==> src/rtl/cmp_seq.sv <==
// cmp_seq: multi-mode branch comparator that resolves one SLICE-bit slice per cycle,
// most-significant slice first, stopping at the first unequal slice.
module cmp_seq #(
    parameter int WIDTH = 32,
    parameter int SLICE = 8
) (
    input  logic             clk,
    input  logic             reset,
    input  logic             start,
    input  logic [2:0]       mode,
    input  logic [WIDTH-1:0] RD1,
    input  logic [WIDTH-1:0] RD2,
    input  logic             flush,
    output logic             busy,
    output logic             done,
    output logic             result,
    output logic             zero,
    output logic             lt
);
    localparam int NSLICE = WIDTH / SLICE;
    localparam int CW = NSLICE > 1 ? $clog2(NSLICE) : 1;
    localparam logic [CW-1:0] LAST = CW'(NSLICE - 1);
    localparam logic [0:0] IDLE = 1'b0;
    localparam logic [0:0] RUN = 1'b1;

    logic [0:0]       state;
    logic [CW-1:0]    cnt;
    logic [WIDTH-1:0] a, b;
    logic [2:0]       md;
    logic [SLICE-1:0] flip, xa, xb;
    logic             diff, nz, nl, r, dec;

    // inverting both MSBs of the top slice maps signed order onto unsigned order
    assign flip = {cnt == LAST && md != 3'd3, {(SLICE-1){1'b0}}};
    assign xa   = a[cnt*SLICE +: SLICE] ^ flip;
    assign xb   = b[cnt*SLICE +: SLICE] ^ flip;
    assign diff = xa != xb;
    assign nz   = !diff;
    assign nl   = xa < xb;
    assign dec  = state == RUN && !flush && (diff || cnt == '0);
    assign r    = md == 3'd0 ? nz :
                  md == 3'd1 ? !nz :
                  md == 3'd4 ? nl | nz :
                  md == 3'd5 ? !(nl | nz) :
                  md == 3'd7 ? !nl : nl;

    always_ff @(posedge clk) begin
        if (!reset) begin
            state  <= IDLE;
            cnt    <= '0;
            a      <= '0;
            b      <= '0;
            md     <= '0;
            busy   <= 1'b0;
            done   <= 1'b0;
            result <= 1'b0;
            zero   <= 1'b0;
            lt     <= 1'b0;
        end else begin
            done <= dec;
            if (state == IDLE) begin
                if (start && !flush) begin
                    state <= RUN;
                    busy  <= 1'b1;
                    cnt   <= LAST;
                    a     <= RD1;
                    b     <= mode[2] ? '0 : RD2;
                    md    <= mode;
                end
            end else if (flush || dec) begin
                state <= IDLE;
                busy  <= 1'b0;
                if (dec) begin
                    result <= r;
                    zero   <= nz;
                    lt     <= nl;
                end
            end else begin
                cnt <= cnt - 1'b1;
            end
        end
    end
endmodule

==> config.mk <==
export PLATFORM = ihp-sg13g2
export DESIGN_NAME = cmp_seq
export DESIGN_NICKNAME = d
export VERILOG_FILES = /design/src/rtl/cmp_seq.sv
export SDC_FILE = /design/constraint.sdc
export NUM_CORES = 1
export LEC_CHECK = 0
export BUFFER_PORTS_ARGS = -buffer_cell sg13g2_buf_4
export CORE_MARGIN = 35
export CORE_UTILIZATION = 55
export DETAILED_ROUTE_END_ITERATION = 8
export PLACE_DENSITY = 0.77
export SKIP_CTS_REPAIR_TIMING = 1
export SLEW_MARGIN = 25
export SYNTH_ARGS = -nofsm -noshare
export SYNTH_HDL_FRONTEND = slang
export SYNTH_SLANG_ARGS = --single-unit
==> constraint.sdc <==
create_clock -name clk -period 3.2 [get_ports clk]
set_clock_uncertainty 0.1 [all_clocks]
set_input_delay 0.32 -clock clk [delete_from_list [all_inputs] [get_ports clk]]
set_output_delay 0.32 -clock clk [all_outputs]
set_load 0.03 [all_outputs]
==> results_tabular.tex, run 1 <==
\begin{tabular}{lr}
\hline
Metric & Value \\
\hline
\multicolumn{2}{l}{\textbf{Layout}} \\
\quad FF/Latch Area & 0.00367 mm2 \\
\quad Final cell area excluding filler cells & 0.00925 mm2 \\
\quad Utilization after layout & 0.738 \\
\quad Filler cells & 567 \\
\quad Antenna diode count & 0 \\
\quad Share of layout cells above drive strength 1 & 0.166 \\
\quad Final nets & 660 \\
\quad Combined area of the multi-input logic cells & 0.00316 mm2 \\
\quad Area overhead of the layout relative to synthesis & 28.6\% \\
\multicolumn{2}{l}{\textbf{Setup path}} \\
\quad Worst setup slack for register-to-register paths & 840 ps \\
\quad Critical-path cell list & buf\_1, buf\_1, mux4\_1, nand2b\_1, nand4\_1, nor4\_2, nand2\_2, o21ai\_1, nor2\_1, a221oi\_1 \\
\quad Delay-heaviest family, CP & simple AND/OR/NAND/NOR gates \\
\quad Cell type with the highest occurrence count on the critical path & sg13g2\_buf\_1 \\
\quad Crit path max-delay cell type & sg13g2\_buf\_1 \\
\quad Crit Path Category & reg2reg \\
\quad Worst path max stage delay & 310 ps \\
\quad Crit path capture type & register \\
\quad Launching instance or port of the critical path & cnt[0]\$\_SDFFE\_PN0P\_ \\
\quad R2r endpoint & lt\$\_SDFFE\_PN0P\_ \\
\quad Startpoint kind of the worst setup timing path & register \\
\quad Logic depth of the worst path, buffers included & 10 \\
\quad Cells on worst reg2reg path & 10 \\
\quad Required time of the worst setup path & 3290 ps \\
\quad Worst-path maximum fanout & 8 \\
\quad Buffers \& Inverters on Critical Path & 2 \\
\quad CP Data Arrival Time & 2440 ps \\
\quad CP endpoint & lt\$\_SDFFE\_PN0P\_ \\
\quad R2R Path Start & cnt[0]\$\_SDFFE\_PN0P\_ \\
\multicolumn{2}{l}{\textbf{Yosys}} \\
\quad Synth cell types & 30 \\
\quad Netlist area before placement & 0.00719 mm2 \\
\quad Number of standard cells after synthesis & 408 \\
\quad Sequential share of the synthesized area & 0.511 \\
\quad Count of state elements after synthesis & 75 \\
\quad Total number of yosys warnings & 1 \\
\quad Synthesized area per cell & 17.6 um2 \\
\multicolumn{2}{l}{\textbf{Floorplan}} \\
\quad Floorplan Core Area & 0.0125 mm2 \\
\quad Die X-Extent & 184 um \\
\quad DIE AREA & 0.0340 mm2 \\
\quad \# Taps & 0 \\
\quad Starting density of the core & 0.574 \\
\quad \# rows & 29 \\
\quad I/O Pins & 76 \\
\quad Height of the chip & 184 um \\
\multicolumn{2}{l}{\textbf{Clock tree}} \\
\quad Clock tree root driver cell & sg13g2\_buf\_4 \\
\quad Number of clock buffers inserted by TritonCTS & 17 \\
\quad CTS tree & built \\
\quad Clock transition time at the flip-flop clock pins of the worst setup and hold paths & 30 ps \\
\quad \# H-tree levels & 4 \\
\quad Clock latency at the later pin of the worst-skew pair & 330 ps \\
\quad Max Root-Sink Buffers & 2 \\
\quad CTS Sinks & 75 \\
\multicolumn{2}{l}{\textbf{Global routing}} \\
\quad Global-route wire length before repair & 23,100 um \\
\quad Vias in the first global route & 3,537 \\
\quad Maximum number of pins on one net before global-route repair & 17 \\
\quad Initial antenna violation count & 0 \\
\quad Grt ovf & 0 \\
\quad Global router's overall resource usage & 0.0605 \\
\multicolumn{2}{l}{\textbf{Placed design}} \\
\quad Port buffer count & 75 \\
\quad Detailed placer's ending HPWL & 12,700 um \\
\quad Cell area reported after detailed placement & 0.00883 mm2 \\
\quad Weighted congestion at the end of routability-driven global placement & 0.519 \\
\multicolumn{2}{l}{\textbf{Timing}} \\
\quad Total Neg Setup Slack & 0 ps \\
\quad Minimum clock period & 2360 ps \\
\quad Pins over their fanout limit & 1 \\
\quad Final Cycle Share & 0.736 \\
\quad Unrepaired setup endpoints after global routing & no \\
\quad Tightest Pin Transition & 277 ps \\
\quad Final Hold Fails & 0 \\
\quad Slew headroom & 0.889 \\
\quad Hold Slack & 56.5 ps \\
\quad FMAX & 424 MHz \\
\quad Count of endpoints failing setup in the final report & 0 \\
\quad Final max-slew violation count & 0 \\
\multicolumn{2}{l}{\textbf{Drt}} \\
\quad Overall via count from detail\_route & 3,315 \\
\quad First-pass iteration count of the detailed router & 4 \\
\quad Metal3 WL & 6380 um \\
\quad DRC & 0 \\
\quad Post-detailed-routing wire length & 15,000 um \\
\quad Metal4 WL post-DR & 423 um \\
\quad Drt first-iter violations & 102 \\
\quad Count of nets left with antenna violations after detail routing & 0 \\
\quad Metal2 wire length & 8200 um \\
\quad Mean routed wirelength per cell & 25.4 um \\
\quad DR top layer & Metal5 \\
\quad Via density per instance & 5.60 \\
\multicolumn{2}{l}{\textbf{Min path}} \\
\quad Number of cells on the worst hold path & 3 \\
\quad Worst min-delay path category & in2reg \\
\multicolumn{2}{l}{\textbf{Power and ir drop}} \\
\quad Maximum ir drop on the vdd rail & 0.0114 V \\
\quad Power density over the cells & 236 mW/mm2 \\
\quad Lkg Pwr & 259 nW \\
\multicolumn{2}{l}{\textbf{Job}} \\
\quad Max Cap Violations & 0 \\
\multicolumn{2}{l}{\textbf{Status}} \\
\quad Failing checks & max-fanout violations \\
\quad Status & finished, violations left \\
\hline
\end{tabular}
-- routing by layer --
metal / vias up / track usage
Metal1: 1784 / -
Metal2: 1480 / 0.153
Metal3: 49 / 0.0928
Metal4: 2 / 0.00272
Metal5: - / 0
-- tightest hold or removal path: cells and delay by family --
kind,cells,cell delay (ps)
buf+inv,2,100
compound gates,1,40
-- worst min path at each step --
stage,start,end,slack (ps)
final,reset,state$_SDFF_PN0_,60
after global routing,reset,state$_SDFF_PN0_,20
after CTS,reset,state$_SDFF_PN0_,40
after detailed placement,b[22]$_SDFFE_PN0P_,b[22]$_SDFFE_PN0P_,190
after global placement,b[22]$_SDFFE_PN0P_,b[22]$_SDFFE_PN0P_,180
after floorplan,state$_SDFF_PN0_,busy$_SDFFE_PN0P_,160
-- synth_stat cells --
master           instances  area share
sg13g2_a21oi_1          69       0.087
sg13g2_a221oi_1          5       0.010
sg13g2_a22oi_1           1      0.0015
sg13g2_and2_1            6      0.0076
sg13g2_and3_1            1      0.0018
sg13g2_buf_1            26       0.026
sg13g2_buf_16            2       0.013
sg13g2_buf_2             1      0.0013
sg13g2_buf_4             1      0.0020
sg13g2_dfrbpq_1         75        0.51
sg13g2_inv_1             8      0.0061
sg13g2_mux2_1            1      0.0025
sg13g2_mux4_1           16       0.085
sg13g2_nand2_1         110        0.11
sg13g2_nand2_2           1      0.0015
sg13g2_nand2b_1          7      0.0088
sg13g2_nand2b_2          2      0.0040
sg13g2_nand3_1           6      0.0076
sg13g2_nand3b_1         35       0.062
sg13g2_nand4_1           3      0.0045
sg13g2_nor2_1            8      0.0081
sg13g2_nor2b_1           5      0.0063
sg13g2_nor3_1            2      0.0025
sg13g2_nor4_2            2      0.0061
sg13g2_o21ai_1           7      0.0088
sg13g2_or3_1             3      0.0053
sg13g2_or4_1             1      0.0020
sg13g2_tiehi             1      0.0010
sg13g2_xnor2_1           2      0.0040
sg13g2_xor2_1            1      0.0020
-- layout make-up --
class	instances	area share
Clock buffer	17	0.0424
Clock inverter	5	0.00294
Inverter	8	0.00471
Multi-Input combinational cell	294	0.342
Sequential cell	75	0.397
Tie cell	75	0.0589
Timing Repair Buffer	118	0.152
-- logic make-up after synthesis --
family / count (synthesis) / synth area share
AND/OR/NAND/NOR: 192 / 0.239
flip-flops: 75 / 0.511
other: 1 / 0.00101
buffers and inverters: 38 / 0.0482
XOR/XNOR: 3 / 0.00606
AO/OA/AOI/OAI: 82 / 0.107
multiplexers: 17 / 0.0873
-- registers in the layout, indices dropped and copies added (netlist names) --
register	flops
done	1
lt	1
result	1
md	3
b	32
a	32
zero	1
cnt	2
busy	1
state	1
-- stage by stage --
step	power [mW]	worst slack [ps]	std cells
3_3_place_gp	1.56	980	570
2_1_floorplan	1.49	1500	482
4_1_cts	2.19	871	592
3_5_place_dp	1.57	893	570
6_report	2.18	844	592
5_1_grt	2.26	697	592
-- cell usage in the layout (no fill, tap or decap), types with 5 or more instances in the layout --
cell / count
sg13g2_dfrbpq_1: 75
sg13g2_a221oi_1: 5
sg13g2_o21ai_1: 7
sg13g2_mux4_1: 16
sg13g2_nand2_1: 110
sg13g2_nand3b_1: 35
sg13g2_buf_4: 76
sg13g2_inv_1: 13
sg13g2_nor2_1: 8
sg13g2_buf_8: 16
sg13g2_buf_1: 42
sg13g2_nor2b_1: 5
sg13g2_nand2b_1: 7
sg13g2_tiehi: 75
sg13g2_nand3_1: 6
sg13g2_a21oi_1: 69
sg13g2_and2_1: 6
-- power by group --
part | internal [mW] | total (mW) | switching (mW)
Combinational | 0.127 | 0.233 | 0.106
Clock | 0.381 | 0.624 | 0.243
Sequential | 1.31 | 1.33 | 0.0147
Total | 1.82 | 2.18 | 0.364
(Power assumes the default switching activity.)
==> run 2: changes to the inputs <==
clock period = 2.4 ns   (was 3.2 ns; I/O delays follow)
==> run 2 against run 1 <==
Effect of this change: the flow still finishes with violations (max-fanout violations); first-iteration DRC count rose by 100%; wire length grew 13%; register-to-register slack got worse by 420 ps; maximum frequency is 19% higher; critical path type unchanged; highest routed layer is now Metal4.
==> results_tabular.tex, run 2 (same netlist as run 1, synthesis figures left out) <==
\begin{tabular}{lr}
\hline
Metric & Value \\
\hline
\multicolumn{2}{l}{\textbf{Drt}} \\
\quad Count of nets left with antenna violations after detail routing & 0 \\
\quad Via density per instance & 5.61 \\
\quad Post-detailed-routing wire length & 16,900 um \\
\quad Mean routed wirelength per cell & 25.7 um \\
\quad Drt first-iter violations & 209 \\
\quad DRC & 0 \\
\quad Overall via count from detail\_route & 3,697 \\
\quad First-pass iteration count of the detailed router & 4 \\
\multicolumn{2}{l}{\textbf{Setup path}} \\
\quad Cells on worst reg2reg path & 10 \\
\quad CP Data Arrival Time & 2070 ps \\
\quad Crit path capture type & register \\
\quad R2R Path Start & cnt[0]\$\_SDFFE\_PN0P\_ \\
\quad Worst setup slack for register-to-register paths & 420 ps \\
\quad R2r endpoint & lt\$\_SDFFE\_PN0P\_ \\
\quad Startpoint kind of the worst setup timing path & register \\
\quad Crit Path Category & reg2reg \\
\quad Required time of the worst setup path & 2490 ps \\
\quad Worst-path maximum fanout & 8 \\
\multicolumn{2}{l}{\textbf{Timing}} \\
\quad Final critical-path setup slack & 423 ps \\
\quad Slew headroom & 0.902 \\
\quad Total Neg Setup Slack & 0 ps \\
\quad Tightest Pin Transition & 245 ps \\
\quad Hold Slack & 7.82 ps \\
\quad Final Hold Fails & 0 \\
\quad Minimum clock period & 1980 ps \\
\quad Final max-slew violation count & 0 \\
\quad Pins over their fanout limit & 1 \\
\quad Final Cycle Share & 0.824 \\
\quad Count of endpoints failing setup in the final report & 0 \\
\quad FMAX & 506 MHz \\
\quad Unrepaired setup endpoints after global routing & no \\
\multicolumn{2}{l}{\textbf{Placed design}} \\
\quad Detailed placer's ending HPWL & 12,900 um \\
\quad Cell area reported after detailed placement & 0.00886 mm2 \\
\quad Placement-stage worst setup slack & 468 ps \\
\quad Weighted congestion at the end of routability-driven global placement & 0.516 \\
\quad Port buffer count & 75 \\
\multicolumn{2}{l}{\textbf{Min path}} \\
\quad Worst min-delay path category & in2reg \\
\quad Launch instance of the worst min-delay path & RD1[15] \\
\quad Number of cells on the worst hold path & 3 \\
\quad Endpoint of the worst hold path & a[15]\$\_SDFFE\_PN0P\_ \\
\multicolumn{2}{l}{\textbf{Floorplan}} \\
\quad I/O Pins & 76 \\
\quad DIE AREA & 0.0340 mm2 \\
\quad Floorplan Core Area & 0.0125 mm2 \\
\quad Height of the chip & 184 um \\
\quad \# Taps & 0 \\
\quad Die X-Extent & 184 um \\
\quad \# rows & 29 \\
\quad Starting density of the core & 0.574 \\
\multicolumn{2}{l}{\textbf{Clock tree}} \\
\quad Clock transition time at the flip-flop clock pins of the worst setup and hold paths & 30 ps \\
\quad Max Root-Sink Buffers & 2 \\
\quad CTS Sinks & 75 \\
\quad Clock latency at the later pin of the worst-skew pair & 340 ps \\
\quad CTS tree & built \\
\quad Clock tree root driver cell & sg13g2\_buf\_4 \\
\quad \# H-tree levels & 4 \\
\quad Number of clock buffers inserted by TritonCTS & 17 \\
\multicolumn{2}{l}{\textbf{Power and ir drop}} \\
\quad Total chip power & 3.00 mW \\
\quad Power density over the cells & 290 mW/mm2 \\
\quad Maximum ir drop on the vdd rail & 0.00319 V \\
\quad Lkg Pwr & 226 nW \\
\multicolumn{2}{l}{\textbf{Job}} \\
\quad Max Cap Violations & 0 \\
\multicolumn{2}{l}{\textbf{Global routing}} \\
\quad Global-route wire length before repair & 23,700 um \\
\quad Grt ovf & 0 \\
\quad Maximum number of pins on one net before global-route repair & 17 \\
\quad Global router's overall resource usage & 0.0626 \\
\quad Initial antenna violation count & 0 \\
\quad Vias in the first global route & 3,490 \\
\multicolumn{2}{l}{\textbf{Layout}} \\
\quad Registers with the highest flip-flop counts & a: 32 flops, b: 32 flops, md: 3 flops \\
\quad FF/Latch Area & 0.00367 mm2 \\
\quad Filler cells & 440 \\
\quad Share of layout cells above drive strength 1 & 0.155 \\
\quad Most common cell after layout, fill and taps aside & sg13g2\_nand2\_1 \\
\quad Area overhead of the layout relative to synthesis & 43.9\% \\
\quad Final nets & 727 \\
\quad Final cell area excluding filler cells & 0.0103 mm2 \\
\quad Combined area of the multi-input logic cells & 0.00316 mm2 \\
\quad Commonest cells after routing, fill and taps aside & sg13g2\_nand2\_1, sg13g2\_buf\_4, sg13g2\_dfrbpq\_1, sg13g2\_tiehi, sg13g2\_a21oi\_1 \\
\quad Antenna diode count & 0 \\
\multicolumn{2}{l}{\textbf{Status}} \\
\quad Failing checks & max-fanout violations \\
\quad Status & finished, violations left \\
\hline
\end{tabular}
[run 2: cell count changes in the layout (fill, tap and decap cells not counted)]
cell / before / now
sg13g2_dlygate4sd3_1: 0 / 65
sg13g2_buf_2: 1 / 4
sg13g2_buf_1: 42 / 40
sg13g2_buf_8: 16 / 17
[run 2: layer usage]
metal,wire length (um),vias to the layer above,GRT usage
Metal1,-,1920,-
Metal2,9230,1656,0.163
Metal3,6790,121,0.0949
Metal4,887,0,0
Metal5,0,-,0
[run 2: through the flow]
stage	utilization	cells
floorplan	-	482
global placement	0.708	572
detailed placement	0.708	572
CTS	0.741	594
global route	0.826	659
finish	0.826	659
[run 2: how the worst max path moves through the flow]
stage | start | to | cells after the start
floorplan | cnt[0]$_SDFFE_PN0P_ | lt$_SDFFE_PN0P_ | 10
global placement | cnt[0]$_SDFFE_PN0P_ | lt$_SDFFE_PN0P_ | 10
detailed placement | cnt[0]$_SDFFE_PN0P_ | lt$_SDFFE_PN0P_ | 10
CTS | cnt[0]$_SDFFE_PN0P_ | lt$_SDFFE_PN0P_ | 10
global route | cnt[0]$_SDFFE_PN0P_ | lt$_SDFFE_PN0P_ | 10
finish | cnt[0]$_SDFFE_PN0P_ | lt$_SDFFE_PN0P_ | 10
[run 2: where the power goes]
group          internal, mW  total [mW]  switching, mW
clock network         0.508       0.841          0.333
registers              1.75        1.77         0.0222
logic                 0.229       0.385          0.156
total                  2.49        3.00          0.512
[run 2: layout make-up]
class                           instances  area share
Sequential cell                        75       0.355
Multi-Input combinational cell        294       0.306
Timing Repair Buffer                  185       0.242
Tie cell                               75      0.0526
Clock buffer                           17      0.0379
Inverter                                8     0.00421
Clock inverter                          5     0.00263
[run 2: critical path, stage by stage (launching register included)]
cell and delay (ps):
sg13g2_dfrbpq_1 180, sg13g2_buf_2 190, sg13g2_buf_1 200, sg13g2_mux4_1 290
sg13g2_xnor2_1 80, sg13g2_nand3_1 80, sg13g2_nor2_1 130, sg13g2_nand2_2 100
sg13g2_o21ai_1 240, sg13g2_nor2_1 90, sg13g2_a221oi_1 140
